<file path="src/rtl/pp_hazard_pkg.sv">
// Shared definitions for the decode-stage hazard logic.
// Holds the forwarding-select encodings, the in-flight pipeline entry
// record and a helper that tells whether an entry will really write a
// register.
// HZ_RN_W is the register-number width that pipe_entry_t is built with.
// Every module that imports this package must use the same RN_W.
package pp_hazard_pkg;

  localparam int HZ_RN_W = 5;

  localparam logic [1:0] FWD_RF     = 2'b00;
  localparam logic [1:0] FWD_EXALU  = 2'b01;
  localparam logic [1:0] FWD_MEMALU = 2'b10;
  localparam logic [1:0] FWD_MEMLD  = 2'b11;

  typedef struct packed {
    logic               v;
    logic               wreg;
    logic               m2reg;
    logic [HZ_RN_W-1:0] rn;
  } pipe_entry_t;

  // Register 0 is hardwired to zero, so a write to it never creates a
  // dependency.
  function automatic logic entry_live(input pipe_entry_t e);
    return e.v & e.wreg & (e.rn != '0);
  endfunction

endpackage

</file>
<file path="src/rtl/id_hazard_scoreboard_fwd_sel.sv">
// Forwarding-select generator for one decode source operand.
// Ports:
//   src     - source register number read by the decoded instruction
//   use_src - the instruction really reads src
//   ex_e    - entry currently in EX
//   mem_e   - entry currently in MEM
//   sel     - operand source: register file, EX ALU, MEM ALU or MEM load
module fwd_sel
  import pp_hazard_pkg::*;
#(
  parameter int RN_W = HZ_RN_W
) (
  input  logic [RN_W-1:0] src,
  input  logic            use_src,
  input  pipe_entry_t     ex_e,
  input  pipe_entry_t     mem_e,
  output logic [1:0]      sel
);

  // The youngest producer wins. A matching load in EX shadows an older
  // MEM producer of the same register; its data does not exist yet, so the
  // select stays at the register file while the stall logic holds decode.
  always_comb begin
    sel = FWD_RF;
    if (use_src && (src != '0)) begin
      if (entry_live(ex_e) && (ex_e.rn == src)) begin
        if (!ex_e.m2reg) begin
          sel = FWD_EXALU;
        end
      end else if (entry_live(mem_e) && (mem_e.rn == src)) begin
        sel = mem_e.m2reg ? FWD_MEMLD : FWD_MEMALU;
      end
    end
  end

endmodule

</file>
<file path="src/rtl/id_hazard_scoreboard.sv">
// Decode-stage hazard scoreboard for a 5-stage pipeline.
// Tracks the destination register of the instructions in EX, MEM and WB,
// produces forwarding selects for rs/rt, detects load-use hazards (stall
// plus bubble insertion) and drives the register-file write port from WB.
// Ports:
//   clk, clrn            - clock, asynchronous active-low reset
//   id_*                 - decoded instruction fields
//   hold                 - external freeze, every stage keeps its contents
//   fwda, fwdb           - forwarding selects for operands a and b
//   stall, wpcir         - load-use stall and PC / IF-ID write enable
//   ex_*, mem_*          - controls of the EX and MEM entries
//   wb_wreg, wb_rn       - register-file write enable and address
// Optional macro HZ_STATS_EN adds saturating counters stall_cnt and fwd_cnt
// (width CNT_W) for stall cycles and forwarded decode cycles.
module id_hazard_scoreboard
  import pp_hazard_pkg::*;
#(
  parameter int RN_W = HZ_RN_W
`ifdef HZ_STATS_EN
  , parameter int CNT_W = 32
`endif
) (
  input  logic            clk,
  input  logic            clrn,
  input  logic            id_valid,
  input  logic [RN_W-1:0] id_rs,
  input  logic [RN_W-1:0] id_rt,
  input  logic            id_use_rs,
  input  logic            id_use_rt,
  input  logic [RN_W-1:0] id_rn,
  input  logic            id_wreg,
  input  logic            id_m2reg,
  input  logic            hold,
  output logic [1:0]      fwda,
  output logic [1:0]      fwdb,
  output logic            stall,
  output logic            wpcir,
  output logic            ex_wreg,
  output logic            ex_m2reg,
  output logic [RN_W-1:0] ex_rn,
  output logic            mem_wreg,
  output logic            mem_m2reg,
  output logic [RN_W-1:0] mem_rn,
  output logic            wb_wreg,
  output logic [RN_W-1:0] wb_rn
`ifdef HZ_STATS_EN
  , output logic [CNT_W-1:0] stall_cnt,
  output logic [CNT_W-1:0] fwd_cnt
`endif
);

  pipe_entry_t ex_q, ex_d;
  pipe_entry_t mem_q, mem_d;
  pipe_entry_t wb_q, wb_d;

  fwd_sel #(.RN_W(RN_W)) u_fwd_a (
    .src     (id_rs),
    .use_src (id_use_rs),
    .ex_e    (ex_q),
    .mem_e   (mem_q),
    .sel     (fwda)
  );

  fwd_sel #(.RN_W(RN_W)) u_fwd_b (
    .src     (id_rt),
    .use_src (id_use_rt),
    .ex_e    (ex_q),
    .mem_e   (mem_q),
    .sel     (fwdb)
  );

  // A load in EX has no data until it reaches MEM, so a dependent reader
  // must wait exactly one cycle. Only the EX entry can cause a stall.
  always_comb begin
    stall = id_valid & entry_live(ex_q) & ex_q.m2reg &
            ((id_use_rs & (ex_q.rn == id_rs)) |
             (id_use_rt & (ex_q.rn == id_rt)));
    wpcir = ~stall & ~hold;
  end

  // Hold freezes everything, including the bubble a stall would insert.
  always_comb begin
    ex_d  = ex_q;
    mem_d = mem_q;
    wb_d  = wb_q;
    if (!hold) begin
      wb_d  = mem_q;
      mem_d = ex_q;
      ex_d  = '0;
      if (id_valid && !stall) begin
        ex_d.v     = 1'b1;
        ex_d.wreg  = id_wreg;
        ex_d.m2reg = id_m2reg;
        ex_d.rn    = id_rn;
      end
    end
  end

  always_ff @(posedge clk or negedge clrn) begin
    if (!clrn) begin
      ex_q  <= '0;
      mem_q <= '0;
      wb_q  <= '0;
    end else begin
      ex_q  <= ex_d;
      mem_q <= mem_d;
      wb_q  <= wb_d;
    end
  end

  // Bubbles are all-zero, so the raw fields can be exported directly.
  assign ex_wreg   = ex_q.wreg;
  assign ex_m2reg  = ex_q.m2reg;
  assign ex_rn     = ex_q.rn;
  assign mem_wreg  = mem_q.wreg;
  assign mem_m2reg = mem_q.m2reg;
  assign mem_rn    = mem_q.rn;
  assign wb_wreg   = wb_q.wreg;
  assign wb_rn     = wb_q.rn;

`ifdef HZ_STATS_EN
  logic [CNT_W-1:0] stall_cnt_q, stall_cnt_d;
  logic [CNT_W-1:0] fwd_cnt_q, fwd_cnt_d;

  // Both counters saturate instead of wrapping.
  always_comb begin
    stall_cnt_d = stall_cnt_q;
    fwd_cnt_d   = fwd_cnt_q;
    if (stall && !hold && !(&stall_cnt_q)) begin
      stall_cnt_d = stall_cnt_q + CNT_W'(1);
    end
    if (!hold && id_valid && ((fwda != FWD_RF) || (fwdb != FWD_RF)) && !(&fwd_cnt_q)) begin
      fwd_cnt_d = fwd_cnt_q + CNT_W'(1);
    end
  end

  always_ff @(posedge clk or negedge clrn) begin
    if (!clrn) begin
      stall_cnt_q <= '0;
      fwd_cnt_q   <= '0;
    end else begin
      stall_cnt_q <= stall_cnt_d;
      fwd_cnt_q   <= fwd_cnt_d;
    end
  end

  assign stall_cnt = stall_cnt_q;
  assign fwd_cnt   = fwd_cnt_q;
`endif

endmodule

</file>
<file path="config.mk">
export PLATFORM = ihp-sg13g2
export DESIGN_NAME = id_hazard_scoreboard
export DESIGN_NICKNAME = d
export VERILOG_FILES = /design/src/rtl/pp_hazard_pkg.sv /design/src/rtl/id_hazard_scoreboard_fwd_sel.sv /design/src/rtl/id_hazard_scoreboard.sv
export SDC_FILE = /design/constraint.sdc
export NUM_CORES = 1
export LEC_CHECK = 0
export BUFFER_PORTS_ARGS = -buffer_cell sg13g2_buf_2
export CAP_MARGIN = 5
export CELL_PAD_IN_SITES_DETAIL_PLACEMENT = 1
export CELL_PAD_IN_SITES_GLOBAL_PLACEMENT = 1
export CORE_UTILIZATION = 43
export CTS_BUF_LIST = sg13g2_buf_4 sg13g2_buf_8 sg13g2_buf_16
export CTS_CLUSTER_SIZE = 6
export DETAILED_ROUTE_END_ITERATION = 10
export MAX_ROUTING_LAYER = Metal4
export PLACE_DENSITY_LB_ADDON = 0.1
export SKIP_CTS_REPAIR_TIMING = 1
export SYNTH_ARGS = -nofsm -noshare
export SYNTH_HDL_FRONTEND = slang
export SYNTH_SLANG_ARGS = --single-unit
export TNS_END_PERCENT = 20
</file>
<file path="constraint.sdc">
create_clock -name clk -period 1.7 [get_ports clk]
set_input_delay 0.085 -clock clk [delete_from_list [all_inputs] [get_ports clk]]
set_output_delay 0.085 -clock clk [all_outputs]
set_load 0.01 [all_outputs]
</file>
# Word level (Yosys, flattened, before mapping)
# Index checks and enable logic that the tools add are counted.
word_totals:
  reg_bits: 22
  latch_bits: 0
  ram_bits: 0
  rom_bits: 0
  input_bits: 23
  memories: 0
op_classes:
  addsub: 0
  multipliers: 0
  n_div: 0
  magnitude_cmp: 0
  n_eq_ne: 4
  shifts: 0
  muxes: 9
  bitwise: 13
  n_reduce_logical: 12
op_table:
  columns: ["op", "count"]
  rows:
  - ["5-bit equality test", 4]
  - ["5-bit nonzero test", 4]
  - ["2-bit 2-to-1 mux", 6]
  - ["1-bit AND", 10]
  - ["8-bit 2-to-1 mux", 1]
  - ["1-bit logical AND", 7]
  - ["1-bit 2-to-1 mux", 2]
  - ["1-bit inverter", 2]
  - ["1-bit logical NOT", 1]
  - ["1-bit OR", 1]

# Logic depth before layout (Yosys ltp)
# Gate-level depths: netlist of run 1.
depth:
  ltp_word: 8
  depth_mapped: 5
  depth_no_buf: 5

# Modules after synthesis
# Synthesis of run 1 repeated with hierarchy kept, for this count alone.
unflattened:
  hier_cells: 148
  hier_area_um2: 2567.4
modules_own_cells:
  columns: ["module", "n_inst", "cells_each", "area_per_inst_um2", "seq_area_each_um2"]
  rows:
  - ["id_hazard_scoreboard", 1, 94, 1903.3, 1077.8]
  - ["fwd_sel", 2, 27, 332.0, 0.0]

# Least setup slack after synthesis of run 1
# Ideal clock, no wire load.
synth_path:
  kind: "flip-flop to output port"
  from: "register ex_q (netlist bit ex_rn[3])"
  to: "output port stall"
  arrival_ps: 890
  t_required_ps: 1615
  slack_ps: 725
  path_stages_with_launch: 6
  cell_sequence: "dfrbpq_1 > xor2_1 > nor3_2 > a22oi_1 > nor3_2 > and2_1"
synth_between:
  elab_chain_len: 5
synth_lines:
  columns: ["element", "line_no", "text"]
  rows:
  - ["start: declaration", "id_hazard_scoreboard.sv:52", "pipe_entry_t ex_q, ex_d;"]
  - ["start signal: assignment", "id_hazard_scoreboard.sv:101", "ex_q <= '0;"]
  - ["start signal: assignment", "id_hazard_scoreboard.sv:105", "ex_q <= ex_d;"]
  - ["5-bit nonzero test", "pp_hazard_pkg.sv:26", "return e.v & e.wreg & (e.rn != '0);"]
  - ["1-bit AND", "pp_hazard_pkg.sv:26", null]
  - ["1-bit AND (2 in series)", "id_hazard_scoreboard.sv:75", "stall = id_valid & entry_live(ex_q) & ex_q.m2reg &"]
  - ["1-bit AND (*)", "id_hazard_scoreboard.sv:75", null]
  - ["end: declaration", "id_hazard_scoreboard.sv:36", "output logic stall,"]
# Every way passes the cells marked *; elsewhere a longest branch is shown, timed or not.

# Worst setup path after layout of run 1
layout_path:
  from: "register ex_q (netlist bit ex_rn[2])"
  to: "output port fwda[0]"
layout_between:
  elab_chain_len: 5
layout_lines:
  columns: ["element", "line_no", "text"]
  rows:
  - ["5-bit nonzero test", "pp_hazard_pkg.sv:26", null]
  - ["1-bit AND", "pp_hazard_pkg.sv:26", null]
  - ["1-bit logical AND (*)", "id_hazard_scoreboard_fwd_sel.sv:26", "if (entry_live(ex_e) && (ex_e.rn == src)) begin"]
  - ["2-bit 2-to-1 mux (*)", "id_hazard_scoreboard_fwd_sel.sv:26", null]
  - ["2-bit 2-to-1 mux (*)", "id_hazard_scoreboard_fwd_sel.sv:25", "if (use_src && (src != '0)) begin"]
  - ["end: declaration", "id_hazard_scoreboard.sv:34", "output logic [1:0] fwda,"]
# Marked as above.

==> flow_metrics.py, run 1 <==
metrics = {
    "sta": {
        "max-slew-margin-rel": 0.882,
        "drv_fanout": 0,
        "tns_ps": 0,
        "clock-skew-final_ps": 5.67,
        "finalSetupViolCount": 0,
        "rsz0062_at_grt": "false",
        "fin_crit_ps": 1340,
        "clock.fmax_ghz": 0.748,
        "min_period_over_period": 0.786,
        "hold_viol": 0,
        "drv_slew": 0,
        "tightest_slew_ps": 296,
    },
    "synthesis": {
        "synth_compound_area_frac": 0.0515,
        "synth_cell_types": 21,
        "synthMuxAreaShare": 0.118,
        "synthXorXnorAreaFrac": 0.125,
        "synthesis.area_um2": 2330,
        "avgSynthCellArea_um2": 17.4,
        "syn_inst": 134,
        "yosys.area_share.simple": 0.190,
        "yosysSeqAreaShare": 0.463,
        "synth_nets": 157,
        "yosys_warnings": 1,
        "synth-seq-cells": 22,
        "synth_comb_area_leader": "simple AND/OR/NAND/NOR gates",
    },
    "setup_path": {
        "cp_data_arrival_time_ps": 1250,
        "reg2reg_from": "ex_rn[2]",
        "critPathMaxFanout": 6,
        "path_class": "reg -> out",
        "critPathLaunchType": "flip-flop",
        "ff2ff_setup_slack_ps": 480,
        "r2r_cells": 6,
        "reg2reg_to": "ex_rn[1]",
        "crit_required_ps": 1620,
        "end_kind": "primary output",
    },
    "drt": {
        "dr.pass1.iters": 2,
        "final_antenna_net_count": 0,
        "drtIter0Drc": 53,
        "viasPerCell": 5.67,
        "drc_errors": 0,
        "dr_wl_metal4_um": 0,
        "via_count": 1043,
        "topRoutingLayerUsed": "Metal3",
        "metal3WireLength_mm": 2.29,
        "metal2_length_mm": 2.79,
        "routed_wl_mm": 5.08,
        "wl_per_cell_um": 27.6,
    },
    "worst_hold_path": {
        "holdPathStages": 3,
        "hold_path.class": "in -> reg",
        "worstHoldStart": "id_wreg",
        "worstHoldEndpoint": "ex_wreg",
    },
    "finish": {
        "area_growth_pct": 20.7,
        "drive_gt1_frac": 0.315,
        "stdcell_count": 184,
        "insertedDiodeCount": 0,
        "final_area_um2": 2810,
        "nNetsFinal": 207,
    },
    "clocking": {
        "cts_made_buffers": 5,
        "cts.clk_slew.worst_paths_ps": 40,
        "cts_root_buf": "buf_4",
        "cts.sinks": 22,
        "ctsHtreeMaxLevel": 2,
        "insertion_delay_ps": 190,
        "cts_tree": "done",
        "clockBufferDepth": 2,
    },
    "grt": {
        "grt_pass1_vias": 1201,
        "grt_pass1_wl_mm": 8.13,
        "antenna_found_initial": 0,
        "grtUsageTotal": 0.0867,
        "grt_overflow": 0,
        "grt_start_max_net_pins": 9,
    },
    "place": {
        "io_buffers": 48,
        "dp_hpwl_mm": 4.30,
        "routabilityCongestion": 0.639,
        "dp_cells": 177,
        "placed_area_um2": 2730,
    },
    "die": {
        "taps": 0,
        "die-area_um2": 11800,
        "row_count": 19,
        "die_h_um": 109,
        "fp.dieW_um": 109,
        "start_util": 0.444,
        "core_um2": 5240,
        "io_pins": 49,
    },
    "power": {
        "p_leak_nw": 147,
        "vdd_drop_max_uv": 3690,
        "power_density_nw_per_um2": 434,
    },
    "run": {
        "maxCapViolations": 0,
    },
    "status": {
        "outcome": "finished clean",
    },
}
per-stage QoR:
| stage | utilization | total power [mW] | hold slack (ps) | worst slack [ps] |
|---|---|---|---|---|
| detailed placement | 0.520 | 1.00 | 262 | 459 |
| CTS | 0.536 | 1.23 | 57.5 | 323 |
| finish | 0.536 | 1.22 | 61.4 | 363 |
| global route | 0.536 | 1.27 | 54.9 | 224 |
| global placement | 0.520 | 0.997 | 256 | 530 |
| floorplan | - | 0.912 | 182 | 725 |
synth_stat cells, drive strengths merged:
| master | count | area, um^2 |
|---|---|---|
| mux2 | 15 | 274 |
| buf | 13 | 94.3 |
| nand2 | 16 | 116 |
| nand2b | 2 | 18.1 |
| xor2 | 14 | 203 |
| or4 | 4 | 58.1 |
| xnor2 | 6 | 87.1 |
| a21oi | 1 | 9.07 |
| a22oi | 1 | 10.8 |
| or2 | 1 | 9.07 |
| o21ai | 11 | 99.8 |
| nor3 | 11 | 129 |
| and2 | 3 | 27.2 |
| nor2b | 3 | 27.2 |
| dfrbpq | 22 | 1080 |
| nor2 | 2 | 14.5 |
| inv | 5 | 27.2 |
| nor4 | 2 | 21.8 |
| nand4 | 2 | 21.8 |
worst max-delay path: stages (launching register included):
cell and delay [ps]:
dfrbpq_1 280, or4_1 130, o21ai_1 100, nand2b_1 110, nor3_1 150, mux2_1 200
buf_2 80
sequential cells by signal (all words and copies together) (netlist names):
name       flops
mem_q          1
mem_wreg       1
wb_rn          5
ex_wreg        1
wb_wreg        1
mem_rn         5
ex_q           1
mem_m2reg      1
ex_m2reg       1
ex_rn          5
layout make-up:
cell class / count / area, um^2
sequential: 22 / 1080
inverter: 5 / 27.2
multi-input combinational: 94 / 1130
clock buffer: 5 / 72.6
timing repair buffer: 56 / 494
clock inverter: 2 / 10.9
fill: 369 / 2430
report_power, final:
part | total, mW | internal (mW) | switching [mW]
Sequential | 0.809 | 0.766 | 0.0428
Combinational | 0.182 | 0.0997 | 0.0821
Clock | 0.227 | 0.112 | 0.115
kinds of logic after synthesis:
group           after synthesis
compound gates               13
buf+inv                      18
simple gates                 46
flops                        22
xor+xnor                     20
mux                          15
metal layers:
layer / vias up / global-route usage
Metal1: 568 / -
Metal2: 475 / 0.157
Metal3: 0 / 0.0984
Metal4: 0 / 0
Metal5: - / -
how the worst max path moves through the flow:
stage                   from  endpoint  cells after the start
finish              ex_rn[2]   fwda[0]                      6
global route        ex_rn[2]     stall                      6
CTS                 ex_rn[2]   fwda[0]                      6
detailed placement  ex_rn[2]  ex_rn[2]                      6
global placement    ex_rn[2]  ex_rn[1]                      6
floorplan           ex_rn[3]     stall                      5
placed cells by master, fill, tap and decap left out, types with 4 or more instances in the layout:
master / n
buf_1: 8
buf_2: 48
buf_4: 5
dfrbpq_1: 22
inv_1: 7
mux2_1: 14
nand2_1: 16
nor3_1: 7
nor3_2: 4
o21ai_1: 11
or4_1: 4
xnor2_1: 6
xor2_1: 14
(Power assumes the default switching activity.)
==> run 2, diff against run 1 <==
ABC_AREA = 1   (was not set)
CORE_UTILIZATION = 35   (was 43)
clock period = 1.1 ns   (was 1.7 ns; I/O delays follow)
==> run 2 against run 1 <==
First-iteration DRC count decreased by 21%. Highest routed layer is now Metal4. Global-route usage down 0.60 points. The flow now finishes with violations (negative setup slack). Synthesized area is 3.4% higher. Combinational power increased by 65%. Wire length rose by 15%. Largest cell class unchanged. Power is 56% higher. Die area increased by 18%. Register-to-register slack got worse by 490 ps. Sequential share of layout area is 2.2 points lower. Final cell count is 24% higher. Worst setup slack worse by 480 ps.
==> flow_metrics.py, run 2 <==
metrics = {
    "synthesis": {
        "synth.most_common_cell": "nand2_1",
        "synth_cell_types": 24,
        "synth_nets": 190,
        "synth-seq-cells": 22,
        "synthesis.area_um2": 2410,
        "yosysSeqAreaShare": 0.448,
        "syn_inst": 167,
        "yosys_warnings": 1,
        "synthTopCellsByArea": "dfrbpq_1, nand2_1, xor2_1",
        "avgSynthCellArea_um2": 14.4,
        "synth_flop_cell": "dfrbpq_1",
        "synth_commonest_cells": "nand2_1, dfrbpq_1, nand3_1, inv_1, buf_1",
        "yosysTopAreaCellShare": 0.448,
        "synth_top_cell_by_area": "dfrbpq_1",
    },
    "sta": {
        "setup_slack_ps": -113,
        "rsz0062_at_grt": "true",
        "drv_fanout": 0,
        "hold_viol": 0,
        "drv_slew": 0,
        "clock.fmax_ghz": 0.825,
        "max-slew-margin-rel": 0.905,
        "fin_crit_ps": 1210,
        "min_period_over_period": 1.10,
        "finalSetupViolCount": 7,
        "clock-skew-final_ps": 5.71,
        "tightest_slew_ps": 239,
    },
    "place": {
        "dp_hpwl_mm": 4.74,
        "routabilityCongestion": 0.634,
        "placed_area_um2": 2780,
        "dp_cells": 210,
        "io_buffers": 48,
    },
    "setup_path": {
        "crit_end": "wpcir",
        "r2r_cells": 10,
        "critPathMaxFanout": 6,
        "critPathLaunchType": "flip-flop",
        "crit_start": "ex_rn[4]",
        "slowest_stage": "dfrbpq_2",
        "crit_required_ps": 1040,
        "reg2reg_from": "ex_rn[4]",
        "crit_chain": "buf_1 -> xnor2_1 -> nor2b_2 -> nand3_1 -> nand2_1 -> nand2_2 -> buf_8 -> inv_4 -> nor2_2 -> buf_2",
        "end_kind": "primary output",
        "path_class": "reg -> out",
        "ff2ff_setup_slack_ps": -10,
        "worst-path-buf-inv": 4,
        "cp_num_cells": 10,
        "path_delay_family": "simple AND/OR/NAND/NOR gates",
        "slowest_delay_ps": 220,
        "cp_data_arrival_time_ps": 1160,
        "reg2reg_to": "ex_q[7]",
    },
    "grt": {
        "grt_pass1_vias": 1343,
        "antenna_found_initial": 0,
        "grt_start_max_net_pins": 9,
        "grt_pass1_wl_mm": 8.85,
        "grtUsageTotal": 0.0807,
        "grt_overflow": 0,
    },
    "finish": {
        "nNetsFinal": 251,
        "regArea_um2": 1090,
        "final_common_cell": "buf_2",
        "area_growth_pct": 25.7,
        "final_cell_mix": "buf_2, nand2_1, buf_1",
        "final_area_um2": 3020,
        "stdcell_count": 228,
        "insertedDiodeCount": 0,
        "multiInputGateArea_um2": 1160,
        "fillers": 496,
        "drive_gt1_frac": 0.346,
    },
    "clocking": {
        "clockBufferDepth": 2,
        "cts_made_buffers": 5,
        "cts.clk_slew.worst_paths_ps": 50,
        "insertion_delay_ps": 190,
        "cts_tree": "done",
        "ctsHtreeMaxLevel": 2,
        "cts_root_buf": "buf_4",
        "cts.sinks": 22,
    },
    "die": {
        "start_util": 0.367,
        "taps": 0,
        "die_h_um": 118,
        "core_um2": 6550,
        "fp.dieW_um": 118,
        "io_pins": 49,
        "row_count": 21,
        "die-area_um2": 13900,
    },
    "drt": {
        "metal2_length_mm": 3.22,
        "viasPerCell": 5.28,
        "drtIter0Drc": 42,
        "drc_errors": 0,
        "metal3WireLength_mm": 2.55,
        "wl_per_cell_um": 25.6,
        "topRoutingLayerUsed": "Metal4",
        "final_antenna_net_count": 0,
        "dr_wl_metal4_um": 78,
        "routed_wl_mm": 5.85,
        "dr.pass1.iters": 4,
        "via_count": 1203,
    },
    "worst_hold_path": {
        "holdPathStages": 3,
        "hold_path.class": "in -> reg",
    },
    "power": {
        "power_density_nw_per_um2": 627,
        "p_leak_nw": 211,
        "vdd_drop_max_uv": 2960,
    },
    "status": {
        "outcome": "finished with violations",
        "violations": "negative setup slack",
    },
    "run": {
        "maxCapViolations": 0,
    },
}
-- run 2: layer usage --
| layer | vias up | global-route usage |
|---|---|---|
| Metal2 | 526 | 0.144 |
| Metal4 | 0 | 0.00239 |
| Metal3 | 10 | 0.0920 |
| Metal1 | 667 | - |
| Metal5 | - | - |
-- run 2: area by class of cell --
type / count / area share
inverter: 15 / 0.0312
sequential: 22 / 0.362
timing repair buffer: 68 / 0.197
multi-input combinational: 116 / 0.382
clock buffer: 5 / 0.0240
clock inverter: 2 / 0.00360
-- run 2: cells by family (layout without fill, tap and decap cells) --
logic type	Yosys count	count (layout)	synth area share
flops	22	22	0.448
compound gates	17	17	0.0641
xor+xnor	17	17	0.103
mux	3	3	0.0226
buf+inv	29	90	0.0890
simple gates	79	79	0.274
-- run 2: stage by stage --
stage	hold WS [ps]	power, mW	setup slack [ps]	TNS, ps	utilization
floorplan	152	1.39	223	0	-
global placement	222	1.51	61.4	0	0.425
detailed placement	226	1.52	22.3	0	0.425
CTS	18.7	1.89	-191	-756	0.437
global route	7.80	1.98	-203	-1250	0.462
finish	23.8	1.90	-113	-336	0.462
-- run 2: how the worst min path moves through the flow --
stage                   from  endpoint  slack (ps)
finish              id_rn[4]  ex_rn[4]          20
global route        id_rn[0]  ex_rn[0]           8
floorplan               clrn  ex_m2reg         150
detailed placement   id_wreg   ex_wreg         230
global placement    id_rn[0]  ex_rn[0]         220
CTS                  id_wreg   ex_wreg          20
-- run 2: where the power goes --
part	switching, mW	total, mW	internal (mW)
clock	0.193	0.366	0.173
sequential	0.0516	1.23	1.18
combinational	0.156	0.300	0.144
total	0.400	1.90	1.50
-- run 2: worst min-delay path, stage by stage --
cell and delay (ps):
buf_2 60, nand3_1 40, nand2_1 40
